<file path="config.mk">
export PLATFORM = asap7
export DESIGN_NAME = afe_config_sequencer
export DESIGN_NICKNAME = d
export VERILOG_FILES = /design/src/rtl/afe_config_pkg.sv /design/src/rtl/afe_serial_shifter.sv /design/src/rtl/afe_config_sequencer.sv
export SDC_FILE = /design/constraint.sdc
export NUM_CORES = 1
export LEC_CHECK = 0
export ABC_AREA = 1
export BUFFER_PORTS_ARGS = -buffer_cell BUFx2_ASAP7_75t_R
export CAP_MARGIN = 20
export CORE_MARGIN = 1.5
export CORE_UTILIZATION = 41
export CORNER = TC
export DETAILED_ROUTE_END_ITERATION = 10
export GPL_ROUTABILITY_DRIVEN = 0
export GPL_TIMING_DRIVEN = 0
export PLACE_DENSITY = 0.56
export SYNTH_ARGS = -nofsm -noshare
export SYNTH_HDL_FRONTEND = slang
export SYNTH_HIERARCHICAL = 1
export SYNTH_MINIMUM_KEEP_SIZE = 0
export SYNTH_SLANG_ARGS = --single-unit
</file>
<file path="constraint.sdc">
# times in ps, capacitances in fF
create_clock -name clk -period 420 [get_ports clk]
set_input_delay 21 -clock clk [delete_from_list [all_inputs] [get_ports clk]]
set_output_delay 21 -clock clk [all_outputs]
set_load 2 [all_outputs]
</file>
<file path="src/rtl/afe_config_pkg.sv">
// Shared encodings, widths and state types for the AFE configuration sequencer.
package afe_config_pkg;

  localparam int AFE_CMD_W  = 4;
  localparam int AFE_DATA_W = 20;
  localparam int AFE_ROM_AW = 8;

  localparam logic [AFE_CMD_W-1:0] CMD_NOP   = 4'h0;
  localparam logic [AFE_CMD_W-1:0] CMD_SHIFT = 4'h1;
  localparam logic [AFE_CMD_W-1:0] CMD_WAIT  = 4'h2;
  localparam logic [AFE_CMD_W-1:0] CMD_RESET = 4'h3;
  localparam logic [AFE_CMD_W-1:0] CMD_END   = 4'hF;

  typedef enum logic [2:0] {
    ST_IDLE   = 3'd0,
    ST_FETCH  = 3'd1,
    ST_EXEC   = 3'd2,
    ST_SHIFT  = 3'd3,
    ST_WAIT   = 3'd4,
    ST_PULSE  = 3'd5,
    ST_FINISH = 3'd6
  } afe_state_e;

  typedef enum logic [2:0] {
    PH_IDLE  = 3'd0,
    PH_SETUP = 3'd1,
    PH_BITS  = 3'd2,
    PH_HOLD  = 3'd3,
    PH_GAP   = 3'd4
  } shift_phase_e;

endpackage

</file>
<file path="src/rtl/afe_serial_shifter.sv">
// Serial frame generator: SEN_N framing, SCLK divider and MSB-first data shift.
module afe_serial_shifter
  import afe_config_pkg::*;
#(
  parameter int CLK_DIV = 4
) (
  input  logic                  clk_i,
  input  logic                  reset_i,
  input  logic                  load_i,
  input  logic [AFE_DATA_W-1:0] word_i,
  output logic                  afe_sclk_o,
  output logic                  afe_sdata_o,
  output logic                  afe_sen_n_o,
  output logic                  shift_done_o
);

  localparam int DIV_W = (CLK_DIV > 1) ? $clog2(CLK_DIV) : 1;

  shift_phase_e          phase_q, phase_d;
  logic [DIV_W-1:0]      div_q, div_d;
  logic [4:0]            bit_q, bit_d;
  logic [AFE_DATA_W-1:0] sr_q, sr_d;
  logic                  sclk_q, sclk_d;
  logic                  sen_n_q, sen_n_d;
  logic                  div_last_s;

  assign div_last_s   = (div_q == DIV_W'(CLK_DIV - 1));
  assign afe_sclk_o   = sclk_q;
  assign afe_sdata_o  = sr_q[AFE_DATA_W-1];
  assign afe_sen_n_o  = sen_n_q;
  assign shift_done_o = (phase_q == PH_GAP) && div_last_s;

  // Frame phase sequencing; every phase lasts a multiple of CLK_DIV cycles.
  always_comb begin
    phase_d = phase_q;
    bit_d   = bit_q;
    sr_d    = sr_q;
    sclk_d  = sclk_q;
    sen_n_d = sen_n_q;
    if (phase_q == PH_IDLE) begin
      div_d = '0;
    end else begin
      div_d = div_last_s ? '0 : div_q + DIV_W'(1);
    end
    case (phase_q)
      PH_IDLE: begin
        if (load_i) begin
          phase_d = PH_SETUP;
          bit_d   = 5'd0;
          sr_d    = word_i;
          sclk_d  = 1'b0;
          sen_n_d = 1'b0;
        end else begin
          phase_d = PH_IDLE;
        end
      end
      PH_SETUP: begin
        if (div_last_s) begin
          phase_d = PH_BITS;
        end else begin
          phase_d = PH_SETUP;
        end
      end
      PH_BITS: begin
        if (!div_last_s) begin
          phase_d = PH_BITS;
        end else if (!sclk_q) begin
          sclk_d = 1'b1;
        end else begin
          sclk_d = 1'b0;
          // The last bit stays on SDATA through the hold window.
          if (bit_q == 5'(AFE_DATA_W - 1)) begin
            phase_d = PH_HOLD;
          end else begin
            bit_d = bit_q + 5'd1;
            sr_d  = {sr_q[AFE_DATA_W-2:0], 1'b0};
          end
        end
      end
      PH_HOLD: begin
        if (div_last_s) begin
          sen_n_d = 1'b1;
          phase_d = PH_GAP;
        end else begin
          phase_d = PH_HOLD;
        end
      end
      PH_GAP: begin
        if (div_last_s) begin
          phase_d = PH_IDLE;
        end else begin
          phase_d = PH_GAP;
        end
      end
      default: phase_d = PH_IDLE;
    endcase
  end

  // Shifter state registers.
  always_ff @(posedge clk_i) begin
    if (reset_i) begin
      phase_q <= PH_IDLE;
      div_q   <= '0;
      bit_q   <= 5'd0;
      sr_q    <= '0;
      sclk_q  <= 1'b0;
      sen_n_q <= 1'b1;
    end else begin
      phase_q <= phase_d;
      div_q   <= div_d;
      bit_q   <= bit_d;
      sr_q    <= sr_d;
      sclk_q  <= sclk_d;
      sen_n_q <= sen_n_d;
    end
  end

endmodule

</file>
<file path="src/rtl/afe_config_sequencer.sv">
// Walks the AFE command ROM from address 0 and executes NOP/SHIFT/WAIT/RESET/END words.
module afe_config_sequencer
  import afe_config_pkg::*;
#(
  parameter int CLK_DIV = 4
) (
  input  logic                  clk,
  input  logic                  reset,
  input  logic                  start,
  output logic [AFE_ROM_AW-1:0] rom_address,
  input  logic [AFE_CMD_W-1:0]  controller_command,
  input  logic [AFE_DATA_W-1:0] afe_shift_data,
  output logic                  afe_sclk,
  output logic                  afe_sdata,
  output logic                  afe_sen_n,
  output logic                  afe_reset,
  output logic                  busy,
  output logic                  done,
  output logic                  error
);

  afe_state_e            state_q, state_d, adv_state_s;
  logic [AFE_ROM_AW-1:0] addr_q, addr_d, adv_addr_s;
  logic [AFE_DATA_W-1:0] cnt_q, cnt_d;
  logic                  busy_q, busy_d, done_q, done_d, error_q, error_d;
  logic                  afe_reset_q, afe_reset_d, term_err_q, term_err_d, adv_err_s;
  logic                  load_s, shift_done_s, cnt_last_s;

  assign rom_address = addr_q;
  assign afe_reset   = afe_reset_q;
  assign busy        = busy_q;
  assign done        = done_q;
  assign error       = error_q;
  assign cnt_last_s  = (cnt_q == AFE_DATA_W'(1));

  // Moving past address 255 ends the run with an error instead of wrapping.
  always_comb begin
    if (addr_q == {AFE_ROM_AW{1'b1}}) begin
      adv_state_s = ST_FINISH;
      adv_addr_s  = addr_q;
      adv_err_s   = 1'b1;
    end else begin
      adv_state_s = ST_FETCH;
      adv_addr_s  = addr_q + AFE_ROM_AW'(1);
      adv_err_s   = term_err_q;
    end
  end

  // Sequencer next-state and output decode.
  always_comb begin
    state_d     = state_q;
    addr_d      = addr_q;
    cnt_d       = cnt_q;
    busy_d      = busy_q;
    done_d      = 1'b0;
    error_d     = error_q;
    afe_reset_d = afe_reset_q;
    term_err_d  = term_err_q;
    load_s      = 1'b0;
    case (state_q)
      ST_IDLE: begin
        if (start) begin
          addr_d     = '0;
          error_d    = 1'b0;
          term_err_d = 1'b0;
          busy_d     = 1'b1;
          state_d    = ST_FETCH;
        end else begin
          state_d = ST_IDLE;
        end
      end
      ST_FETCH: state_d = ST_EXEC;
      ST_EXEC: begin
        case (controller_command)
          CMD_NOP: begin
            state_d = adv_state_s; addr_d = adv_addr_s; term_err_d = adv_err_s;
          end
          CMD_SHIFT: begin
            load_s  = 1'b1;
            state_d = ST_SHIFT;
          end
          CMD_WAIT, CMD_RESET: begin
            if (afe_shift_data == '0) begin
              state_d = adv_state_s; addr_d = adv_addr_s; term_err_d = adv_err_s;
            end else begin
              cnt_d       = afe_shift_data;
              afe_reset_d = (controller_command == CMD_RESET);
              state_d     = (controller_command == CMD_RESET) ? ST_PULSE : ST_WAIT;
            end
          end
          CMD_END: begin
            term_err_d = 1'b0;
            state_d    = ST_FINISH;
          end
          default: begin
            term_err_d = 1'b1;
            state_d    = ST_FINISH;
          end
        endcase
      end
      ST_SHIFT: begin
        if (shift_done_s) begin
          state_d = adv_state_s; addr_d = adv_addr_s; term_err_d = adv_err_s;
        end else begin
          state_d = ST_SHIFT;
        end
      end
      ST_WAIT, ST_PULSE: begin
        if (cnt_last_s) begin
          afe_reset_d = 1'b0;
          state_d = adv_state_s; addr_d = adv_addr_s; term_err_d = adv_err_s;
        end else begin
          cnt_d = cnt_q - AFE_DATA_W'(1);
        end
      end
      ST_FINISH: begin
        busy_d  = 1'b0;
        done_d  = ~term_err_q;
        error_d = error_q | term_err_q;
        state_d = ST_IDLE;
      end
      default: state_d = ST_IDLE;
    endcase
  end

  // Sequencer registers.
  always_ff @(posedge clk) begin
    if (reset) begin
      state_q     <= ST_IDLE;
      addr_q      <= '0;
      cnt_q       <= '0;
      busy_q      <= 1'b0;
      done_q      <= 1'b0;
      error_q     <= 1'b0;
      afe_reset_q <= 1'b0;
      term_err_q  <= 1'b0;
    end else begin
      state_q     <= state_d;
      addr_q      <= addr_d;
      cnt_q       <= cnt_d;
      busy_q      <= busy_d;
      done_q      <= done_d;
      error_q     <= error_d;
      afe_reset_q <= afe_reset_d;
      term_err_q  <= term_err_d;
    end
  end

  afe_serial_shifter #(
    .CLK_DIV(CLK_DIV)
  ) u_shifter (
    .clk_i       (clk),
    .reset_i     (reset),
    .load_i      (load_s),
    .word_i      (afe_shift_data),
    .afe_sclk_o  (afe_sclk),
    .afe_sdata_o (afe_sdata),
    .afe_sen_n_o (afe_sen_n),
    .shift_done_o(shift_done_s)
  );

endmodule

</file>
==> results by group, run 1 <==
Status
  • Run status: finished clean

Power and ir drop
  • PwrDens: 10,700 mW/mm2
  • Clock share of power: 15.9%
  • Internal Dissipation: 485 uW
  • P_leak: 0.0761 uW
  • Power dissipated by switching net loads: 401 uW
  • Total power of the final layout: 886 uW
  • Seq pwr share: 29.5%
  • Peak supply drop: 4250 uV
  • Comb pwr share: 54.6%
  • Switching Fraction: 45.2%

Global routing
  • Largest net degree at the start of global routing: 11
  • GRT overflow: 0
  • Global-route wire length before repair: 2520 um
  • Overall track demand over capacity in global routing: 7.34%
  • Via count of the first global-routing pass: 5,134

Critical path
  • Worst-path fanout max: 10
  • Capture point of the worst reg-to-reg path: cnt_q[8]
  • Required time of the critical path: 470 ps
  • Crit. End Element: flop
  • Cell count of the worst reg-to-reg path: 9
  • Reg-to-reg slack, setup: 72 ps
  • Worst Setup Start Kind: flop
  • Worst setup path class: reg -> reg
  • Worst path arrival time: 398 ps
  • Startpoint of the most critical register-to-register path: state_q[1]

Logic synthesis
  • Syn. warnings: 33
  • Post-synthesis instance area: 74.1 um2
  • Seq cells post-synth: 68
  • Net count after synthesis: 651
  • Library cells used by synthesis: 36
  • Cell count after synthesis: 624
  • Sequential cell area fraction in the yosys report: 26.8%
  • Synthesized area divided by synthesized cell count: 0.119 um2

Drt
  • Wirelength, routed: 1590 um
  • Number of violations reported at the end of detailed-routing iteration 0: 59
  • Detailed-route via count: 5,264
  • Antenna violation net count after detailed routing: 0
  • Mean routed wirelength per cell: 2.00 um
  • Detailed-routing iteration count for the pre-antenna-repair pass: 4
  • Count of unresolved DRC violations after routing: 0
  • Via/cell ratio: 6.65

Placement
  • Number of buffers inserted by port buffering: 40
  • HPWL after detailed placement: 1200 um
  • Cell area reported after detailed placement: 79.8 um2
  • Placement Setup Slack: 72.2 ps

Finish
  • Number of nets in the finished design: 716
  • Area Growth Syn to Fin: 11.5%
  • Final core utilization: 46.6%
  • Antenna diode count: 0
  • Fraction of layout instances using a drive strength above 1: 30.7%
  • Final non-filler cell area: 82.6 um2

Clock tree
  • Clock network latency to the later pin of the worst-skew pair: 63 ps
  • Clk Tree Root Cell: BUFx4_ASAP7_75t_R
  • Resize count post-CTS: 0
  • Clock net sink count: 68
  • Clock tree from TritonCTS: built
  • Setup Buffers After CTS: 0
  • Buffers from clock root to sink, at most: 2
  • Number of CTS-inserted buffers: 9
  • # H-tree levels: 3
  • Clock-pin transition on the worst setup and hold timing paths: 23 ps

Floorplanning
  • Die Height: 16.4 um
  • Starting Density: 41.8%
  • Placeable Area: 177 um2
  • Floorplan die area: 270 um2
  • Row count: 49
  • Number of ports placed on the die boundary: 42
  • Die width: 16.4 um

Timing
  • Fmax: 2.88 GHz
  • Headroom to the max-slew limit: 72.0%
  • Final setup viols: 0
  • Number of hold-slack violations in the final timing report: 0
  • Setup repair after global routing missed its margin: no
  • Final max-slew violation count: 0
  • Final TNS setup: 0 ps
  • Clock tree skew after final layout: 4.33 ps
  • Transition time at the pin with the least slew margin: 89.6 ps
  • Worst path setup slack after routing: 72.4 ps
  • Post-route fraction of the period consumed by the critical path: 82.8%
  • Clock period minus worst slack: 348 ps

Worst hold path
  • Hold Crit Class: in -> reg
  • Min-Delay Startpoint: afe_shift_data[0]
  • WHS Path Cells: 4
  • End of the worst hold path: u_shifter/sr_q[0]

Job
  • Max-cap viol count: 0
## synth_stat cells (all sizes together)
cell type  instances  share of area, %
AO21              58               7.0
OAI21             52               8.2
AND4               5              0.69
OAI22              1              0.20
NOR3               6               1.7
OR2                3              0.35
AOI21             74                12
OA21              16               2.2
XOR2               7               1.5
AND3              16               1.9
BUF               30               4.1
OR4                3              0.41
NAND3             17               3.7
XNOR2              1              0.22
AO32               1              0.16
DFFHQN            68                27
OR3                8              0.94
AOI22              1              0.20
AND2              38               4.5
INV               85               5.3
NAND2             76                11
NOR2              56               7.1
AO221              1              0.20
AO22               1              0.18
## stage by stage
| step | hold slack (ps) | std cells |
|---|---|---|
| after floorplan | 29.1 | 624 |
| after global placement | 47.6 | 762 |
| after detailed placement | 48.3 | 762 |
| after CTS | 1.25 | 792 |
| after global routing | 0.221 | 792 |
| final | 2.47 | 792 |
## layout make-up
type / instances / area, um2
Buffer: 30 / 3.06
Clock buffer: 16 / 1.74
Fill cell: 966 / 94.6
Inverter: 85 / 3.92
Multi-Input combinational cell: 441 / 47.3
Sequential cell: 68 / 19.8
Tap cell: 98 / 2.86
Timing Repair Buffer: 54 / 3.94
## layer usage
metal,GRT usage (%),wire [um],part of all wire (%)
M7,0,0,0
M6,0,0,0
M4,1.23,67,4.2
M5,2.14,48,3.0
M3,14.8,773,49
M2,17.3,698,44
## worst max-delay path by stage
stage,startpoint,end,depth (start not counted)
global route,state_q[1],cnt_q[4],9
finish,state_q[1],cnt_q[8],9
CTS,state_q[1],cnt_q[8],9
floorplan,state_q[1],u_shifter/bit_q[4],10
detailed placement,state_q[1],cnt_q[3],9
global placement,state_q[1],cnt_q[3],8
## power groups by stage
stage	clock, uW	sequential, uW	combinational (uW)
final	141	261	484
after detailed placement	0	270	482
after floorplan	0	266	428
after global placement	0	270	480
after global routing	150	263	509
after CTS	143	261	485
## cell families after synthesis
family / Yosys count / share of synthesized area, %
xor gates and xnor gates: 8 / 1.73
AOI/OAI and AO/OA: 205 / 30.0
buffers and inverters: 115 / 9.43
DFF: 68 / 26.8
and+or+nand+nor: 228 / 32.1
## worst max-delay path, stage by stage, from the launching register on
cell and delay, ps:
DFFHQNx1_ASAP7_75t_R 81, INVx3_ASAP7_75t_R 29, NAND2x2_ASAP7_75t_R 16, NOR2x2_ASAP7_75t_R 22, NAND2x1_ASAP7_75t_R 15, AOI21x1_ASAP7_75t_R 43
NOR2x2_ASAP7_75t_R 48, BUFx6f_ASAP7_75t_R 37, AO21x1_ASAP7_75t_R 28, AOI21x1_ASAP7_75t_R 12
## flip-flops by register name, summed over array words and instances (netlist names), 2 cells and up
name and count:
cnt_q 20, rom_address 8, state_q 3, u_shifter/bit_q 5
u_shifter/div_q 2, u_shifter/phase_q 3, u_shifter/sr_q 20
## cell usage in the layout, fill, tap and decap left out, types with 2 or more instances in the layout
cell | netlist | layout
INVx1_ASAP7_75t_R | 78 | 78
BUFx2_ASAP7_75t_R | 18 | 76
AOI21x1_ASAP7_75t_R | 74 | 74
DFFHQNx1_ASAP7_75t_R | 68 | 68
NAND2x1_ASAP7_75t_R | 52 | 52
OAI21x1_ASAP7_75t_R | 52 | 52
NOR2x1_ASAP7_75t_R | 50 | 50
AO21x1_ASAP7_75t_R | 49 | 49
AND2x2_ASAP7_75t_R | 38 | 38
NAND2x2_ASAP7_75t_R | 24 | 24
NAND3x1_ASAP7_75t_R | 17 | 17
AND3x1_ASAP7_75t_R | 16 | 16
OA21x2_ASAP7_75t_R | 16 | 16
BUFx4_ASAP7_75t_R | 0 | 9
AO21x2_ASAP7_75t_R | 9 | 9
OR3x1_ASAP7_75t_R | 8 | 8
XOR2x2_ASAP7_75t_R | 7 | 7
NOR2x2_ASAP7_75t_R | 6 | 6
AND4x1_ASAP7_75t_R | 5 | 5
BUFx6f_ASAP7_75t_R | 5 | 5
NOR3x1_ASAP7_75t_R | 4 | 4
INVx2_ASAP7_75t_R | 3 | 3
BUFx3_ASAP7_75t_R | 3 | 3
OR2x2_ASAP7_75t_R | 3 | 3
OR4x1_ASAP7_75t_R | 3 | 3
BUFx4f_ASAP7_75t_R | 2 | 3
INVx3_ASAP7_75t_R | 2 | 2
NOR3x2_ASAP7_75t_R | 2 | 2
BUFx10_ASAP7_75t_R | 0 | 2
BUFx12f_ASAP7_75t_R | 2 | 2
## timing repair
action / in CTS / in global routing
hold buffers: 14 / 0
setup endpoints to repair: 0 / 0
endpoints found under the hold margin: 17 / 0
Power figures use the tool's default switching activity.
==> run 2: changes to the inputs <==
clock period = 330 ps   (was 420 ps; I/O delays follow)
==> run 2 against run 1 <==
  * Fmax up 10%
  * Worst hold slack better by 1.5 ps
  * Critical path type unchanged
  * Clock power increased by 28%
  * Cell count up 3.5%
  * Sequential share of layout area is 0.74 points lower
  * Highest routed layer unchanged
  * Die area unchanged
  * First-iteration DRC count grew 20%
  * Register-to-register slack lost 57 ps
  * Sequential power up 27%
  * Routed wire length increased by 1.5%
==> results by group, run 2 (synthesized netlist as in run 1, its figures left out) <==
Status
  • Run status: finished clean

Job
  • Max-cap viol count: 0 (unchanged)

Drt
  • Via/cell ratio: 6.52 (-1.9%)
  • Antenna violation net count after detailed routing: 0 (unchanged)
  • Mean routed wirelength per cell: 1.96 um (-2.0%)
  • Count of unresolved DRC violations after routing: 0 (unchanged)
  • Detailed-routing iteration count for the pre-antenna-repair pass: 4 (unchanged)
  • Number of violations reported at the end of detailed-routing iteration 0: 71 (+20%)
  • Wirelength, routed: 1610 um (+1.5%)
  • Detailed-route via count: 5,346 (+1.6%)

Timing
  • Number of hold-slack violations in the final timing report: 0 (unchanged)
  • Final setup viols: 0 (unchanged)
  • Headroom to the max-slew limit: 71.9% (-0.085 points)
  • Transition time at the pin with the least slew margin: 89.9 ps (+0.273 ps)
  • Final max-slew violation count: 0 (unchanged)
  • Clock tree skew after final layout: 4.25 ps (-0.0796 ps)
  • Setup repair after global routing missed its margin: no
  • Clock period minus worst slack: 315 ps (-32.5 ps)
  • Final TNS setup: 0 ps (unchanged)
  • Post-route fraction of the period consumed by the critical path: 95.5% (+13 points)
  • Fmax: 3.17 GHz (+10%)

Critical path
  • Buffering stage count on the worst path with inverters included: 4 (+2)
  • Largest stage delay on the critical path: 67 ps (-14 ps)
  • List of cells traversed by the critical path: INVx3 > NAND2x2 > NOR2x2 > AND3x1 > BUFx2 > AOI22x1 > BUFx6f > BUFx4f > OAI21x1 > AOI21x1
  • Required time of the critical path: 385 ps (-85 ps)
  • CP delay by family, top: buffers and inverters
  • Worst-path fanout max: 10 (unchanged)
  • Slowest cell on the critical path: DFFHQNx2_ASAP7_75t_R
  • Worst path arrival time: 370 ps (-27 ps)
  • Crit. End Element: flop
  • Worst setup path class: reg -> reg
  • Worst Setup Start Kind: flop

Floorplanning
  • Placeable Area: 177 um2 (unchanged)
  • Row count: 49 (unchanged)
  • Die Height: 16.4 um (unchanged)
  • Number of ports placed on the die boundary: 42 (unchanged)
  • Floorplan die area: 270 um2 (unchanged)
  • Starting Density: 41.8% (unchanged)
  • Die width: 16.4 um (unchanged)

Finish
  • Final core utilization: 48.1% (+1.5 points)
  • Antenna diode count: 0 (unchanged)
  • Fraction of layout instances using a drive strength above 1: 33.4% (+2.7 points)
  • Number of nets in the finished design: 744 (+3.9%)
  • Register area: 19.8 um2 (about the same)
  • Most common library cell in the layout ignoring fill and taps: BUFx2_ASAP7_75t_R
  • Total of fill cells in the finished design: 982 (+1.7%)
  • Top library cells by usage in the layout, fill and taps aside: 86 x BUFx2_ASAP7_75t_R, 78 x INVx1_ASAP7_75t_R, 74 x AOI21x1_ASAP7_75t_R
  • Total area of multi-input combinational cells: 47.3 um2 (+0.19%)
  • Final non-filler cell area: 85.3 um2 (+3.3%)
  • Non-filler instance count after layout: 820 (+3.5%)
  • Area Growth Syn to Fin: 15.2%

Power and ir drop
  • Peak supply drop: 5390 uV (+27%)
  • Total power of the final layout: 1170 uW (+32%)
  • PwrDens: 13,700 mW/mm2 (+28%)
  • P_leak: 0.0808 uW (+6.2%)

Global routing
  • GRT overflow: 0 (unchanged)
  • Largest net degree at the start of global routing: 11 (unchanged)
  • Overall track demand over capacity in global routing: 7.46% (+0.12 points)
  • Via count of the first global-routing pass: 5,218 (+1.6%)
  • Global-route wire length before repair: 2560 um (+1.6%)

Clock tree
  • Clock network latency to the later pin of the worst-skew pair: 63 ps (about the same)
  • Clock tree from TritonCTS: built
  • Buffers from clock root to sink, at most: 2 (unchanged)
  • # H-tree levels: 3 (unchanged)
  • Clk Tree Root Cell: BUFx4_ASAP7_75t_R
  • Clock net sink count: 68 (unchanged)
  • Number of CTS-inserted buffers: 9 (unchanged)
  • Clock-pin transition on the worst setup and hold timing paths: 22 ps (about the same)

Placement
  • Count of placed standard cells including taps: 762 (unchanged)
  • HPWL after detailed placement: 1200 um (unchanged)
  • Number of buffers inserted by port buffering: 40 (unchanged)
  • Cell area reported after detailed placement: 79.8 um2 (unchanged)

Worst hold path
  • Hold Crit Class: in -> reg
[run 2: cell types whose count changed in the layout (fill, tap and decap cells not counted), sizes merged]
cell  delta
NOR2     +1
BUF     +27
[run 2: power breakdown]
part / internal (uW) / switching [uW] / total [uW] / leakage [uW]
combinational: 261 / 401 / 662 / 0.0637
sequential: 299 / 31.2 / 331 / 0.0150
clock: 91.5 / 88.1 / 180 / 0.00210
total: 652 / 520 / 1170 / 0.0808
[run 2: area by class of cell]
type                       count  area share [%]
multi-input combinational    442            55.5
sequential                    68            23.3
timing repair buffer          81            7.62
inverter                      85            4.60
buffer                        30            3.62
tap                           98            3.35
clock buffer                  16            2.03
[run 2: worst paths after layout]
check | start | end | slack [ps] | cells after the start
setup / recovery | state_q[1] | u_shifter/sr_q[11] | 15 | 10
hold / removal | start | error | 4 | 4
setup reg to reg | state_q[1] | u_shifter/sr_q[11] | 15 | 10
hold reg to reg | u_shifter/sr_q[6] | u_shifter/sr_q[6] | 63 | 3
[run 2: metrics by stage]
| stage | setup slack, ps | hold WS, ps |
|---|---|---|
| floorplan | 15.3 | 24.6 |
| global placement | -16.8 | 43.1 |
| detailed placement | -17.8 | 43.8 |
| CTS | 13.0 | 0.229 |
| global route | 2.83 | 1.05 |
| finish | 14.9 | 3.94 |
[run 2: per-layer routing]
| layer | vias to the layer above | wire length (um) | global-route usage, % |
|---|---|---|---|
| M7 | - | 0 | 0 |
| M6 | 0 | 0 | 0 |
| M5 | 0 | 49 | 2.20 |
| M4 | 42 | 65 | 1.19 |
| M3 | 180 | 794 | 15.2 |
| M2 | 2904 | 699 | 17.5 |
| M1 | 2220 | - | - |
[run 2: timing repair]
item                       in CTS  in global routing
hold endpoints to repair       25                  2
resized for setup               1                  1
gates cloned                    1                  0
setup buffers                  13                  4
pin swaps                       4                  0
setup endpoints to repair      45                  2
hold buffers                   22                  2
[run 2: worst min-delay path, cell delays in order]
cell and delay, ps:
BUFx2_ASAP7_75t_R 13, BUFx2_ASAP7_75t_R 18, NAND2x1_ASAP7_75t_R 14, AND3x1_ASAP7_75t_R 19
